### src/rtl/gtech_reduce_pipe.sv
// rtl/gtech_reduce_pipe.sv - pipelined N-input bitwise AND/OR/XOR reduction over a registered radix-4 tree
// Optional XOR/XNOR path is built when GTECH_REDUCE_XOR_EN is defined.
module gtech_reduce_pipe #(
  parameter int N = 5,
  parameter int W = 1
) (
  input  logic           CLK,
  input  logic           RST,
  input  logic           EN,
  input  logic           VI,
  input  logic [1:0]     OP,
  input  logic           INV,
  input  logic [N*W-1:0] A,
  output logic [W-1:0]   Z,
  output logic           VO,
  output logic           ERR
);
  localparam int L = (N <= 4) ? 1 : (N <= 16) ? 2 : 3;
  localparam logic [1:0] OP_AND = 2'b00;
  localparam logic [1:0] OP_OR  = 2'b01;
`ifdef GTECH_REDUCE_XOR_EN
  localparam logic [1:0] OP_XOR = 2'b10;
`endif

  function automatic int node_cnt(input int lvl);
    int c;
    c = N;
    for (int i = 0; i < lvl; i++) c = (c + 3) / 4;
    return c;
  endfunction

  function automatic logic [W-1:0] reduce4(input logic [1:0] op, input logic [3:0][W-1:0] v);
    logic [W-1:0] r;
    case (op)
      OP_OR:   r = v[0] | v[1] | v[2] | v[3];
`ifdef GTECH_REDUCE_XOR_EN
      OP_XOR:  r = v[0] ^ v[1] ^ v[2] ^ v[3];
`endif
      default: r = v[0] & v[1] & v[2] & v[3];
    endcase
    return r;
  endfunction

  logic [W-1:0] w_node [0:L][0:N-1];
  logic [1:0]   w_op   [0:L-1];
  logic         w_inv  [0:L-1];
  logic         w_vld  [0:L];
  logic         w_err  [0:L];

  // Unsupported codes are folded to AND at the input so the tree only sees legal functions.
`ifdef GTECH_REDUCE_XOR_EN
  assign w_op[0]  = (OP == 2'b11) ? OP_AND : OP;
  assign w_err[0] = (OP == 2'b11);
`else
  assign w_op[0]  = (OP == OP_OR) ? OP_OR : OP_AND;
  assign w_err[0] = OP[1];
`endif
  assign w_inv[0] = INV;
  assign w_vld[0] = VI;

  for (genvar k = 0; k < N; k++) begin : g_in
    assign w_node[0][k] = A[k*W +: W];
  end

  for (genvar gl = 1; gl <= L; gl++) begin : g_lvl
    localparam int CP = node_cnt(gl - 1);
    localparam int CN = node_cnt(gl);
    logic [W-1:0]      w_red  [0:CN-1];
    logic [W-1:0]      r_node [0:CN-1];
    logic              r_vld;
    logic              r_err;
    logic [3:0][W-1:0] w_grp;

    always_comb begin
      w_grp = '0;
      for (int g = 0; g < CN; g++) begin
        for (int j = 0; j < 4; j++) begin
          if (4*g + j < CP) w_grp[j] = w_node[gl-1][4*g + j];
          else              w_grp[j] = (w_op[gl-1] == OP_AND) ? '1 : '0;
        end
        w_red[g] = reduce4(w_op[gl-1], w_grp) ^ ((gl == L) ? {W{w_inv[gl-1]}} : '0);
      end
    end

    always_ff @(posedge CLK or posedge RST) begin
      if (RST) begin
        r_vld <= 1'b0;
        r_err <= 1'b0;
        for (int g = 0; g < CN; g++) r_node[g] <= '0;
      end else if (EN) begin
        r_vld <= w_vld[gl-1];
        r_err <= w_err[gl-1];
        for (int g = 0; g < CN; g++) r_node[g] <= w_red[g];
      end
    end

    assign w_vld[gl] = r_vld;
    assign w_err[gl] = r_err;

    for (genvar gn = 0; gn < N; gn++) begin : g_out
      if (gn < CN) begin : g_used
        assign w_node[gl][gn] = r_node[gn];
      end else begin : g_pad
        assign w_node[gl][gn] = '0;
      end
    end

    // The function and invert bits are consumed at the last level and need no register there.
    if (gl < L) begin : g_ctl
      logic [1:0] r_op;
      logic       r_inv;
      always_ff @(posedge CLK or posedge RST) begin
        if (RST) begin
          r_op  <= 2'b00;
          r_inv <= 1'b0;
        end else if (EN) begin
          r_op  <= w_op[gl-1];
          r_inv <= w_inv[gl-1];
        end
      end
      assign w_op[gl]  = r_op;
      assign w_inv[gl] = r_inv;
    end
  end

  assign Z   = w_node[L][0];
  assign VO  = w_vld[L];
  assign ERR = w_err[L];
endmodule

### config.mk
export PLATFORM = asap7
export DESIGN_NAME = gtech_reduce_pipe
export DESIGN_NICKNAME = d
export VERILOG_FILES = /design/src/rtl/gtech_reduce_pipe.sv
export SDC_FILE = /design/constraint.sdc
export NUM_CORES = 1
export LEC_CHECK = 0
export BUFFER_PORTS_ARGS = -buffer_cell BUFx2_ASAP7_75t_R
export CAP_MARGIN = 20
export CORE_AREA = 2.5 2.5 6.6 6.8
export CORNER = WC
export CTS_CLUSTER_DIAMETER = 5
export DETAILED_ROUTE_END_ITERATION = 12
export DIE_AREA = 0 0 9.1 9.3
export PLACE_DENSITY = 0.69
export SETUP_SLACK_MARGIN = 2.0
export SLEW_MARGIN = 20
export SYNTH_ARGS = -nofsm -noshare
export SYNTH_HDL_FRONTEND = slang
export SYNTH_SLANG_ARGS = --single-unit
### constraint.sdc
# times in ps, capacitances in fF
create_clock -name CLK -period 320 [get_ports CLK]
set_input_delay 16 -clock CLK [delete_from_list [all_inputs] [get_ports CLK]]
set_output_delay 16 -clock CLK [all_outputs]
set_load 1 [all_outputs]
==> reports/qor_table.md, run 1 <==
| Item | Reported |
|---|---|
| Synthesized instance count | 45 |
| Final cell area excluding filler cells | 9.33 µm² |
| Slowest Stage Delay on Critical Path | 105 ps |
| Actual transition at the worst max-transition pin | 112 ps |
| Number of placement rows | 15 |
| Count of clock tree sinks | 9 |
| Number of antenna cells inserted | 0 |
| Net Sw Frac | 24.9% |
| I/O Pins | 15 |
| Outcome | completed |
| M4 WL post-DR | 16 µm |
| Number of hold violations in the final report | 0 |
| Drt total wl | 121 µm |
| CTS tree | done |
| Highest Clock Rate | 3850 MHz |
| Floorplan die height | 9.30 µm |
| Maximum Capacitance Violations | 0 |
| Global route total overflow | 0 |
| Synthesized area divided by synthesized cell count | 0.152 µm² |
| Combined buffer and inverter count along the critical path | 0 |
| Sequential share of the synthesized area | 49.8% |
| DRC violations left | 0 |
| Cell type group with the largest total delay on the critical path | flip-flops |
| Startpoint Class | flop |
| Clock latency of the later-clocked register in the worst-skew pair | 57 ps |
| Slowest stage cell, crit path | DFFASRHQNx1 |
| Worst clock skew on the final layout | 4.29 ps |
| Number of nets at the end of the flow | 86 |
| Crit path time final | 260 ps |
| Fillers | 99 |
| Drt first pass iters | 4 |
| Wire length on M2 | 42 µm |
| Core area | 16.4 µm² |
| Combinational power share | 20.7% |
| Initial standard-cell utilization of the core | 41.8% |
| Number of DRC violations after detailed-routing iteration 0 | 5 |
| Via count of the first global-routing pass | 480 |
| Routed Antenna Nets | 0 |
| Critical path fanouts, max | 2 |
| Total CTS buffers | 3 |
| Unrepaired setup endpoints after global routing | false |
| Power spent charging and discharging nets | 0.0169 mW |
| First-pass GRT wire length | 205 µm |
| Crit path DAT | 292 ps |
| GPL Wtd Cong | 0.456 |
| Hold_ws | 6.37 ps |
| P&R area growth vs syn | 36.2% |
| Share of total power in the clock network | 39.4% |
| Number of setup violations in the final report | 0 |
| Multi-input logic area | 2.48 µm² |
| Number of register bits inferred by synthesis | 9 |
| Total placed instance area | 8.54 µm² |
| Number of warnings printed during yosys synthesis | 1 |
| Maximum number of pins on one net before global-route repair | 13 |
| CTS Root Buffer Type | BUFx2 |
| Area share of the leading cell type in the synthesized netlist | 49.8% |
| Library cells used by synthesis | 18 |
| Worst slew slack as a fraction of its limit | 64.9% |
| Sequence of cells on the critical path | MAJx2 > XOR2x2 > AO21x1 |
| Die W | 9.10 µm |
| Final HPWL DP | 103 µm |
| Total number of vias | 461 |
| Number of max-slew violations in the final report | 0 |
| Ratio of total power to cell area | 7280 mW/mm² |
| Required time of the worst setup path | 352 ps |
| Share of layout cells above drive strength 1 | 47.9% |
| Setup Buffers After CTS | 0 |
| Type of the setup path with the least slack | reg2reg |
| Total internal power | 0.0510 mW |
| Buffer levels on the longest clock path | 2 |
| Final cycle utilization of the critical path | 81.1% |
| Max rail drop VDD | 2.73 mV |
| Post-route core utilization | 56.9% |
| Clock edge transition at the registers on the reported setup and hold paths | 29 ps |
| Worst min-delay path category | in2async |
| Cell accounting for the most synthesized area | DFFASRHQNx1 |
| Summed negative setup slack over all endpoints | 0 ps |
| Drt via density | 4.48 |
| Number of H-tree levels | 1 |
| Endpoint class of the critical path | flop |
| Cell area after synthesis | 6.85 µm² |
| Count of input and output buffers | 14 |
| Most area-consuming cells after synthesis | DFFASRHQNx1 50%, NAND2x1 8.9%, OA21x2 8.9% |
| Leak Pwr | 77.5 nW |
| Routed length on M3 | 54 µm |
| Post-detailed-route wirelength per cell | 1.17 µm |
| Part of the power in registers | 39.9% |
| All-Layer GR Usage | 2.01% |
| Total Die Area | 84.6 µm² |
| FF+latch area | 3.41 µm² |
what timing repair did:
action,in CTS,in global routing
hold buffers,5,0
resized for setup,0,0
endpoints found under the hold margin,13,0
sequential cells by signal, indices dropped and copies added, names as in the netlist:
| name | count |
|---|---|
| ERR | 1 |
| VO | 1 |
| Z | 1 |
| g_lvl.g_ctl.r_inv | 1 |
| g_lvl.g_ctl.r_op | 1 |
| g_lvl.r_err | 1 |
| g_lvl.r_node | 2 |
| g_lvl.r_vld | 1 |
tightest hold or removal path, cell delays in order:
cell,delay (ps)
BUFx2,23
BUFx2,26
INVx1,47
synth_stat cells:
library cell and count:
NOR2x1 1, DFFASRHQNx1 9, NAND2x1 7, AO21x1 2, OR3x1 1, AO221x1 1, AND2x2 1, OA21x2 6
BUFx6f 2, OA211x2 1, TIEHIx1 1, BUFx12f 1, MAJx2 1, INVx5 1, INVx1 6, OR2x2 1
AND3x1 2, XOR2x2 1
area by class of cell:
class | count | share of cell area (%)
flip-flops and latches | 9 | 36.6
clock buffers | 4 | 4.53
well taps | 30 | 9.38
tie cells | 9 | 4.22
inverters | 7 | 3.91
repair buffers | 19 | 14.8
multi-input cells | 25 | 26.6
metal layers:
metal	global-route usage, %	part of all wire [%]	vias to the layer above
M6	0	0	0
M1	-	-	187
M5	1.96	5.8	0
M4	1.54	13	8
M3	3.43	45	17
M7	0	0	-
M2	3.12	35	249
power groups by stage:
stage,Sequential [mW],Combinational [mW],Clock [mW]
6_report,0.0271,0.0141,0.0267
5_1_grt,0.0273,0.0150,0.0287
4_1_cts,0.0271,0.0143,0.0271
3_5_place_dp,0.0277,0.0135,0
3_3_place_gp,0.0276,0.0133,0
2_1_floorplan,0.0274,0.0114,0
final timing paths:
path / to / from / slack [ps] / depth (start not counted)
setup reg to reg: Z / g_lvl[1].r_node[0] / 60 / 3
hold / removal: Z / RST / 6 / 3
hold reg to reg: ERR / g_lvl[1].r_err / 101 / 2
max in group asynchronous: g_lvl[1].r_vld / RST / 282 / 3
setup / recovery: Z / g_lvl[1].r_node[0] / 60 / 3
min in group CLK: g_lvl[1].g_ctl.r_op[0] / OP[0] / 9 / 3
placed cells by master, fill, tap and decap left out:
| cell type | synthesis | layout |
|---|---|---|
| AND2x2 | 1 | 1 |
| AND3x1 | 2 | 2 |
| AO21x1 | 2 | 2 |
| AO221x1 | 1 | 1 |
| BUFx10 | 0 | 1 |
| BUFx2 | 0 | 22 |
| DFFASRHQNx1 | 9 | 9 |
| INVx1 | 6 | 6 |
| INVx5 | 1 | 1 |
| MAJx2 | 1 | 1 |
| NAND2x1 | 7 | 7 |
| NOR2x1 | 1 | 1 |
| OA211x2 | 1 | 1 |
| OA21x2 | 6 | 6 |
| OR2x2 | 1 | 1 |
| OR3x1 | 1 | 1 |
| TIEHIx1 | 1 | 9 |
| XOR2x2 | 1 | 1 |
cell families after synthesis:
logic type	synth area share [%]
and+or+nand+nor	16.6
other	0.638
adders and majority gates	1.91
AOI/OAI and AO/OA	15.3
xor gates and xnor gates	2.34
buffers and inverters	13.4
DFF	49.8
metrics by stage:
stage	worst slack, ps	std cells	power, mW
6_report	60.4	103	0.0680
5_1_grt	57.8	103	0.0709
4_1_cts	59.9	103	0.0686
3_5_place_dp	60.3	94	0.0411
3_3_place_gp	61.9	94	0.0409
2_1_floorplan	64.0	53	0.0387
No activity file was read; power rests on OpenSTA's default activity.
==> run 2: changes to the inputs <==
Clock period 320 ps to 260 ps, I/O delays scaled along.
==> run 2 against run 1 <==
Effect of this change:
- highest routed layer unchanged
- non-clock buffer count is 2 higher
- clock-buffer cell count stayed put
- final area increased by 0.16%
- register-to-register slack worse by 58 ps
- utilization up 0.089 points
- critical path type unchanged
- clock power shrank 16%
- hold slack better by 0.19 ps
- setup slack lost 58 ps
- first-iteration DRC count grew to 3.2 times the previous value
- sequential power grew 23%
==> reports/qor_table.md, run 2 (synthesis gave the netlist of run 1 again) <==
| Item | Reported | vs previous |
|---|---|---|
| Ratio of total power to cell area | 7920 mW/mm² | +8.8% |
| Part of the power in registers | 44.9% | +5.0 points |
| Routed Antenna Nets | 0 | unchanged |
| DRC violations left | 0 | unchanged |
| Required time of the worst setup path | 287 ps | -65 ps |
| P&R area growth vs syn | 36.4% |  |
| Power spent charging and discharging nets | 0.0203 mW | +20% |
| Clock edge transition at the registers on the reported setup and hold paths | 26 ps | -2 ps |
| Crit path DAT | 284 ps | -8 ps |
| Worst Reg2Reg Path Length in Cells | 3 | unchanged |
| Maximum number of pins on one net before global-route repair | 13 | unchanged |
| Worst setup path start | g_lvl[1].r_node[0] |  |
| Total internal power | 0.0537 mW | +5.3% |
| Drt first pass iters | 3 | -1 |
| Highest Clock Rate | 3890 MHz | +0.89% |
| Most common library cell in the layout ignoring fill and taps | BUFx2 |  |
| Buffer levels on the longest clock path | 2 | unchanged |
| FF+latch area | 3.41 µm² | unchanged |
| Register ranked first by flip-flop count | g_lvl.r_node |  |
| Slack of the worst reg-to-reg path | 3 ps | -58 ps |
| CP Capture Point | Z |  |
| Number of max-slew violations in the final report | 0 | unchanged |
| Number of nets at the end of the flow | 88 | +2.3% |
| Max rail drop VDD | 2.16 mV | -21% |
| Count of clock tree sinks | 9 | unchanged |
| Multi-input logic area | 2.48 µm² | unchanged |
| Clock latency of the later-clocked register in the worst-skew pair | 56 ps | about the same |
| Worst clock skew on the final layout | 3.53 ps | -0.760 ps |
| Number of setup violations in the final report | 0 | unchanged |
| Endpoint class of the critical path | flop |  |
| Fillers | 105 | +6.1% |
| Via count of the first global-routing pass | 477 | -0.63% |
| Endpoint of the lowest-slack register-to-register path | Z |  |
| All-Layer GR Usage | 2.09% | +0.084 points |
| Floorplan die height | 9.30 µm | unchanged |
| Unrepaired setup endpoints after global routing | true |  |
| Type of the setup path with the least slack | reg2reg |  |
| Total Die Area | 84.6 µm² | unchanged |
| Share of total power in the clock network | 30.4% | -9.0 points |
| Share of layout cells above drive strength 1 | 49.3% | +1.4 points |
| Number of H-tree levels | 1 | unchanged |
| I/O Pins | 15 | unchanged |
| Critical path fanouts, max | 2 | unchanged |
| Core area | 16.4 µm² | unchanged |
| Crit path time final | 257 ps | -2.29 ps |
| Final HPWL DP | 109 µm | +5.8% |
| Leak Pwr | 76.1 nW | -1.7% |
| Worst slew slack as a fraction of its limit | 63.6% | -1.3 points |
| Summed negative setup slack over all endpoints | 0 ps | unchanged |
| Total CTS buffers | 3 | unchanged |
| CTS tree | done |  |
| Post-detailed-route wirelength per cell | 1.23 µm | +4.6% |
| Outcome | completed |  |
| Number of antenna cells inserted | 0 | unchanged |
| Drt via density | 4.45 | -0.63% |
| Max FFs per register | 2 | unchanged |
| Initial standard-cell utilization of the core | 41.8% | unchanged |
| Net Sw Frac | 27.4% | +2.5 points |
| Global route total overflow | 0 | unchanged |
| GPL Wtd Cong | 0.455 | -0.11% |
| Combinational power share | 24.7% | +4.0 points |
| Commonest cells after routing, fill and taps aside | 25 x BUFx2, 9 x DFFASRHQNx1, 9 x TIEHIx1 |  |
| CTS Root Buffer Type | BUFx2 |  |
| Resize count post-CTS | 0 | unchanged |
| Total number of vias | 467 | +1.3% |
| Drt total wl | 129 µm | +6.6% |
| Count of input and output buffers | 14 | unchanged |
| Actual transition at the worst max-transition pin | 117 ps | +4.08 ps |
| Number of DRC violations after detailed-routing iteration 0 | 16 | +11 |
| Total placed instance area | 8.69 µm² | +1.7% |
| Setup Buffers After CTS | 0 | unchanged |
| Number of placement rows | 15 | unchanged |
| Maximum Capacitance Violations | 0 | unchanged |
| Launching point of the worst reg2reg path | g_lvl[1].r_node[0] |  |
| Die W | 9.10 µm | unchanged |
| Final cycle utilization of the critical path | 99.0% | +18 points |
| Final cell area excluding filler cells | 9.35 µm² | +0.16% |
| Number of hold violations in the final report | 0 | unchanged |
| Worst min-delay path category | in2async |  |
| First-pass GRT wire length | 217 µm | +5.9% |
| Startpoint Class | flop |  |
[run 2: changes by cell type in the layout (fill, tap and decap cells not counted), sizes merged]
cell  delta
BUF      +2
[run 2: worst max-delay path, cell delays in order, from the launching register on]
cell and delay [ps]:
DFFASRHQNx1 100, MAJx2 54, XOR2x2 49, AO21x1 26
[run 2: metal layers]
metal | global-route usage (%) | routed length, µm
M2 | 3.64 | 45
M4 | 1.59 | 15
M3 | 3.32 | 56
M6 | 0 | 0
M7 | 0 | 0
M5 | 1.96 | 11
[run 2: power by group through the flow]
stage               registers (mW)  clock network (mW)  logic [mW]
finish                      0.0332              0.0225      0.0183
global route                0.0335              0.0244      0.0195
CTS                         0.0333              0.0229      0.0185
detailed placement          0.0339                   0      0.0175
global placement            0.0338                   0      0.0173
floorplan                   0.0337                   0      0.0140
[run 2: timing repair]
action / 4_1_cts / 5_1_grt
hold endpoints to repair: 13 / 0
hold buffers: 5 / 0
setup endpoints to repair: 0 / 1
[run 2: how the worst min path moves through the flow]
| stage | to | slack (ps) | cells past startpoint |
|---|---|---|---|
| final | ERR | 7 | 3 |
| after global routing | ERR | 7 | 3 |
| after CTS | g_lvl[1].g_ctl.r_inv | 6 | 3 |
| after detailed placement | ERR | 48 | 2 |
| after global placement | VO | 47 | 2 |
| after floorplan | ERR | 15 | 1 |
[run 2: final cells by class]
cell class | count | area share, %
inverter | 7 | 3.90
tap | 30 | 9.36
sequential | 9 | 36.5
clock buffer | 4 | 3.12
timing repair buffer | 21 | 16.4
tie | 9 | 4.21
multi-input combinational | 25 | 26.5
[run 2: through the flow]
stage | total power, mW | instances | util [%] | hold WS (ps) | setup WS [ps]
after floorplan | 0.0477 | 53 | - | 14.5 | 3.97
after global placement | 0.0511 | 96 | 53.0 | 46.7 | 7.85
after detailed placement | 0.0514 | 96 | 53.0 | 48.2 | 5.92
after CTS | 0.0748 | 105 | 57.0 | 6.36 | 2.36
after global routing | 0.0774 | 105 | 57.0 | 7.35 | -0.824
final | 0.0740 | 105 | 57.0 | 6.56 | 2.66
==> run 3: changes to the inputs <==
Settings changed: ABC_AREA set to 1, PLACE_DENSITY 0.69 to 0.7.
==> run 3 against run 2 <==
Effect of this change:
- maximum frequency grew 2.3%
- power shrank 3.0%
- setup slack gained 5.7 ps
- hold slack lost 3.0 ps
- critical endpoint unchanged
- cell count grew 6.7%
- global-route usage is essentially flat
- register-to-register slack gained 6 ps
==> reports/qor_table.md, run 3 <==
| Item | Reported | vs previous |
|---|---|---|
| Part of the power in registers | 43.4% | -1.5 points |
| Slowest stage cell, crit path | DFFASRHQNx1 |  |
| Final HPWL DP | 103 µm | -4.9% |
| Worst slew slack as a fraction of its limit | 64.7% | +1.1 points |
| Final cycle utilization of the critical path | 96.8% | -2.2 points |
| Resize count post-CTS | 0 | unchanged |
| Number of H-tree levels | 1 | unchanged |
| Total Die Area | 84.6 µm² | unchanged |
| Slowest Stage Delay on Critical Path | 110 ps | +10 ps |
| Cell accounting for the most synthesized area | DFFASRHQNx1 |  |
| Drt via density | 4.30 | -3.2% |
| Clock latency of the later-clocked register in the worst-skew pair | 55 ps | about the same |
| I/O Pins | 15 | unchanged |
| Power spent charging and discharging nets | 0.0219 mW | +8.2% |
| Number of placement rows | 15 | unchanged |
| Worst clock skew on the final layout | 2.50 ps | -1.03 ps |
| All-Layer GR Usage | 2.07% | -0.016 points |
| Initial standard-cell utilization of the core | 42.6% | +0.80 points |
| Cell area after synthesis | 6.98 µm² | +1.9% |
| Die W | 9.10 µm | unchanged |
| Drt first pass iters | 3 | unchanged |
| Number of antenna cells inserted | 0 | unchanged |
| Combinational power share | 24.7% | about the same |
| Sequential share of the synthesized area | 48.9% | -0.94 points |
| Main combinational cell family by area after synthesis | simple AND/OR/NAND/NOR gates |  |
| Net Sw Frac | 30.5% | +3.2 points |
| Maximum Capacitance Violations | 0 | unchanged |
| Number of max-slew violations in the final report | 0 | unchanged |
| Max FFs per register | 2 | unchanged |
| Clock edge transition at the registers on the reported setup and hold paths | 28 ps | about the same |
| Total internal power | 0.0498 mW | -7.2% |
| Combined buffer and inverter count along the critical path | 1 | +1 |
| Most common library cell in the layout ignoring fill and taps | BUFx2 |  |
| GPL Wtd Cong | 0.451 | -0.90% |
| Fillers | 97 | -7.6% |
| Actual transition at the worst max-transition pin | 113 ps | -3.56 ps |
| Leading cell types by count after synthesis | 11 x NOR2x1, 9 x DFFASRHQNx1, 7 x AO21x1, 7 x INVx1, 4 x AOI21x1 |  |
| Number of hold violations in the final report | 0 | unchanged |
| Number of nets at the end of the flow | 95 | +8.0% |
| XOR/XNOR Fraction of Synth Area | 0% | -2.3 points |
| Drt total wl | 126 µm | -2.3% |
| Total CTS buffers | 3 | unchanged |
| Most area-consuming cells after synthesis | DFFASRHQNx1 49%, NOR2x1 14%, AO21x1 8.8% |  |
| Routed Antenna Nets | 0 | unchanged |
| Count of input and output buffers | 14 | unchanged |
| Synthesized area divided by synthesized cell count | 0.143 µm² | -6.4% |
| Floorplan die height | 9.30 µm | unchanged |
| Most common cell in the synthesized netlist | NOR2x1 |  |
| Ratio of total power to cell area | 7350 mW/mm² | -7.2% |
| Area share of the leading cell type in the synthesized netlist | 48.9% | -0.94 points |
| Critical path fanouts, max | 3 | +1 |
| Count of clock tree sinks | 9 | unchanged |
| Via count of the first global-routing pass | 494 | +3.6% |
| Leak Pwr | 81.2 nW | +6.7% |
| First-pass GRT wire length | 211 µm | -2.8% |
| Post-synthesis compound-gate area fraction | 18.8% | +3.5 points |
| Share of total power in the clock network | 31.9% | +1.5 points |
| Highest Clock Rate | 3970 MHz | +2.3% |
| Buffer levels on the longest clock path | 2 | unchanged |
| Crit path time final | 252 ps | -5.75 ps |
| Sequence of cells on the critical path | AOI21x1 > INVx2 > AOI21x1 > NOR2x1 > AOI21x1 |  |
| Cell type group with the largest total delay on the critical path | flip-flops |  |
| Area share of and/or/nand/nor cells after synthesis | 19.8% | +3.2 points |
| Max rail drop VDD | 2.05 mV | -4.9% |
| Number of setup violations in the final report | 0 | unchanged |
| Summed negative setup slack over all endpoints | 0 ps | unchanged |
| Outcome | completed |  |
| Synthesized instance count | 49 | +8.9% |
| Commonest cells after routing, fill and taps aside | 27 x BUFx2, 11 x NOR2x1, 9 x DFFASRHQNx1, 9 x TIEHIx1 |  |
| Register ranked first by flip-flop count | g_lvl.r_node |  |
| Post-route core utilization | 59.6% | +2.6 points |
| Total number of vias | 482 | +3.2% |
| Maximum number of pins on one net before global-route repair | 16 | +3 |
| Number of DRC violations after detailed-routing iteration 0 | 19 | +3 |
| Endpoint class of the critical path | flop |  |
| CTS tree | done |  |
| DRC violations left | 0 | unchanged |
| Prevailing post-synth register cell | DFFASRHQNx1 |  |
| Number of register bits inferred by synthesis | 9 | unchanged |
| Post-detailed-route wirelength per cell | 1.13 µm | -8.4% |
| Async set-reset flop share out of synthesis | 100% | unchanged |
| Crit path DAT | 280 ps | -4 ps |
| Unrepaired setup endpoints after global routing | true |  |
| Startpoint Class | flop |  |
| P&R area growth vs syn | 39.9% |  |
| Adder and majority gate portion of the synthesized area | 0% | -1.9 points |
| CTS Root Buffer Type | BUFx2 |  |
| Share of layout cells above drive strength 1 | 36.6% | -13 points |
| Number of warnings printed during yosys synthesis | 1 | unchanged |
| Core area | 16.4 µm² | unchanged |
| Required time of the worst setup path | 289 ps | +2 ps |
| Worst min-delay path category | in2async |  |
| Type of the setup path with the least slack | reg2reg |  |
| Most common cell type on the critical path | AOI21x1 |  |
| Multi-input logic area | 2.70 µm² | +8.8% |
| Library cells used by synthesis | 14 | -4 |
| Global route total overflow | 0 | unchanged |
| FF+latch area | 3.41 µm² | unchanged |
run 3: per-stage QoR:
stage | cell area, µm² | instances | hold WS, ps | total power, mW | setup slack (ps)
after floorplan | 7.33 | 57 | 14.5 | 0.0439 | 11.8
after global placement | 8.97 | 101 | 46.8 | 0.0480 | 10.4
after detailed placement | 8.97 | 101 | 46.5 | 0.0482 | 6.39
after CTS | 9.70 | 111 | 5.43 | 0.0721 | 7.03
after global routing | 9.77 | 112 | 4.61 | 0.0755 | 0.556
final | 9.77 | 112 | 3.59 | 0.0718 | 8.41
run 3: cell families after synthesis:
| kind of cell | count (synthesis) |
|---|---|
| AND/OR/NAND/NOR | 15 |
| AO/OA/AOI/OAI | 13 |
| buffers and inverters | 11 |
| flip-flops | 9 |
| other | 1 |
run 3: layer usage:
metal | vias up | GRT usage (%) | wire length (µm)
M3 | 19 | 3.47 | 55
M6 | 0 | 0 | 0
M5 | 0 | 2.01 | 11
M2 | 248 | 3.39 | 39
M4 | 8 | 1.54 | 19
M7 | - | 0 | 0
M1 | 207 | - | -
run 3: worst min-delay path, cell delays in order:
cell	delay, ps
BUFx2	23
BUFx2	26
INVx1	47
run 3: power groups by stage:
stage | Clock [mW] | Sequential (mW) | Combinational [mW]
floorplan | 0 | 0.0316 | 0.0123
global placement | 0 | 0.0317 | 0.0163
detailed placement | 0 | 0.0318 | 0.0164
CTS | 0.0232 | 0.0312 | 0.0176
global route | 0.0251 | 0.0314 | 0.0191
finish | 0.0229 | 0.0311 | 0.0178
run 3: area by class of cell:
class | instances | area share, %
flip-flops and latches | 9 | 34.9
multi-input cells | 28 | 27.6
repair buffers | 23 | 17.2
well taps | 30 | 8.96
inverters | 9 | 4.33
tie cells | 9 | 4.03
clock buffers | 4 | 2.99
run 3: final timing paths:
kind | start | end | slack [ps] | depth (start not counted)
min in group CLK | A[3] | g_lvl[1].r_node[1] | 7 | 4
worst min register to register | Z | Z | 98 | 3
max in group asynchronous | RST | g_lvl[1].r_vld | 225 | 3
worst min-delay path | RST | Z | 4 | 3
worst max register to register | g_lvl[1].r_node[1] | Z | 8 | 5
worst max-delay path | g_lvl[1].r_node[1] | Z | 8 | 5
run 3: repair_timing:
action,CTS,global route
setup buffers,0,1
hold buffers,6,0
setup endpoints to repair,0,1
endpoints found under the hold margin,14,0
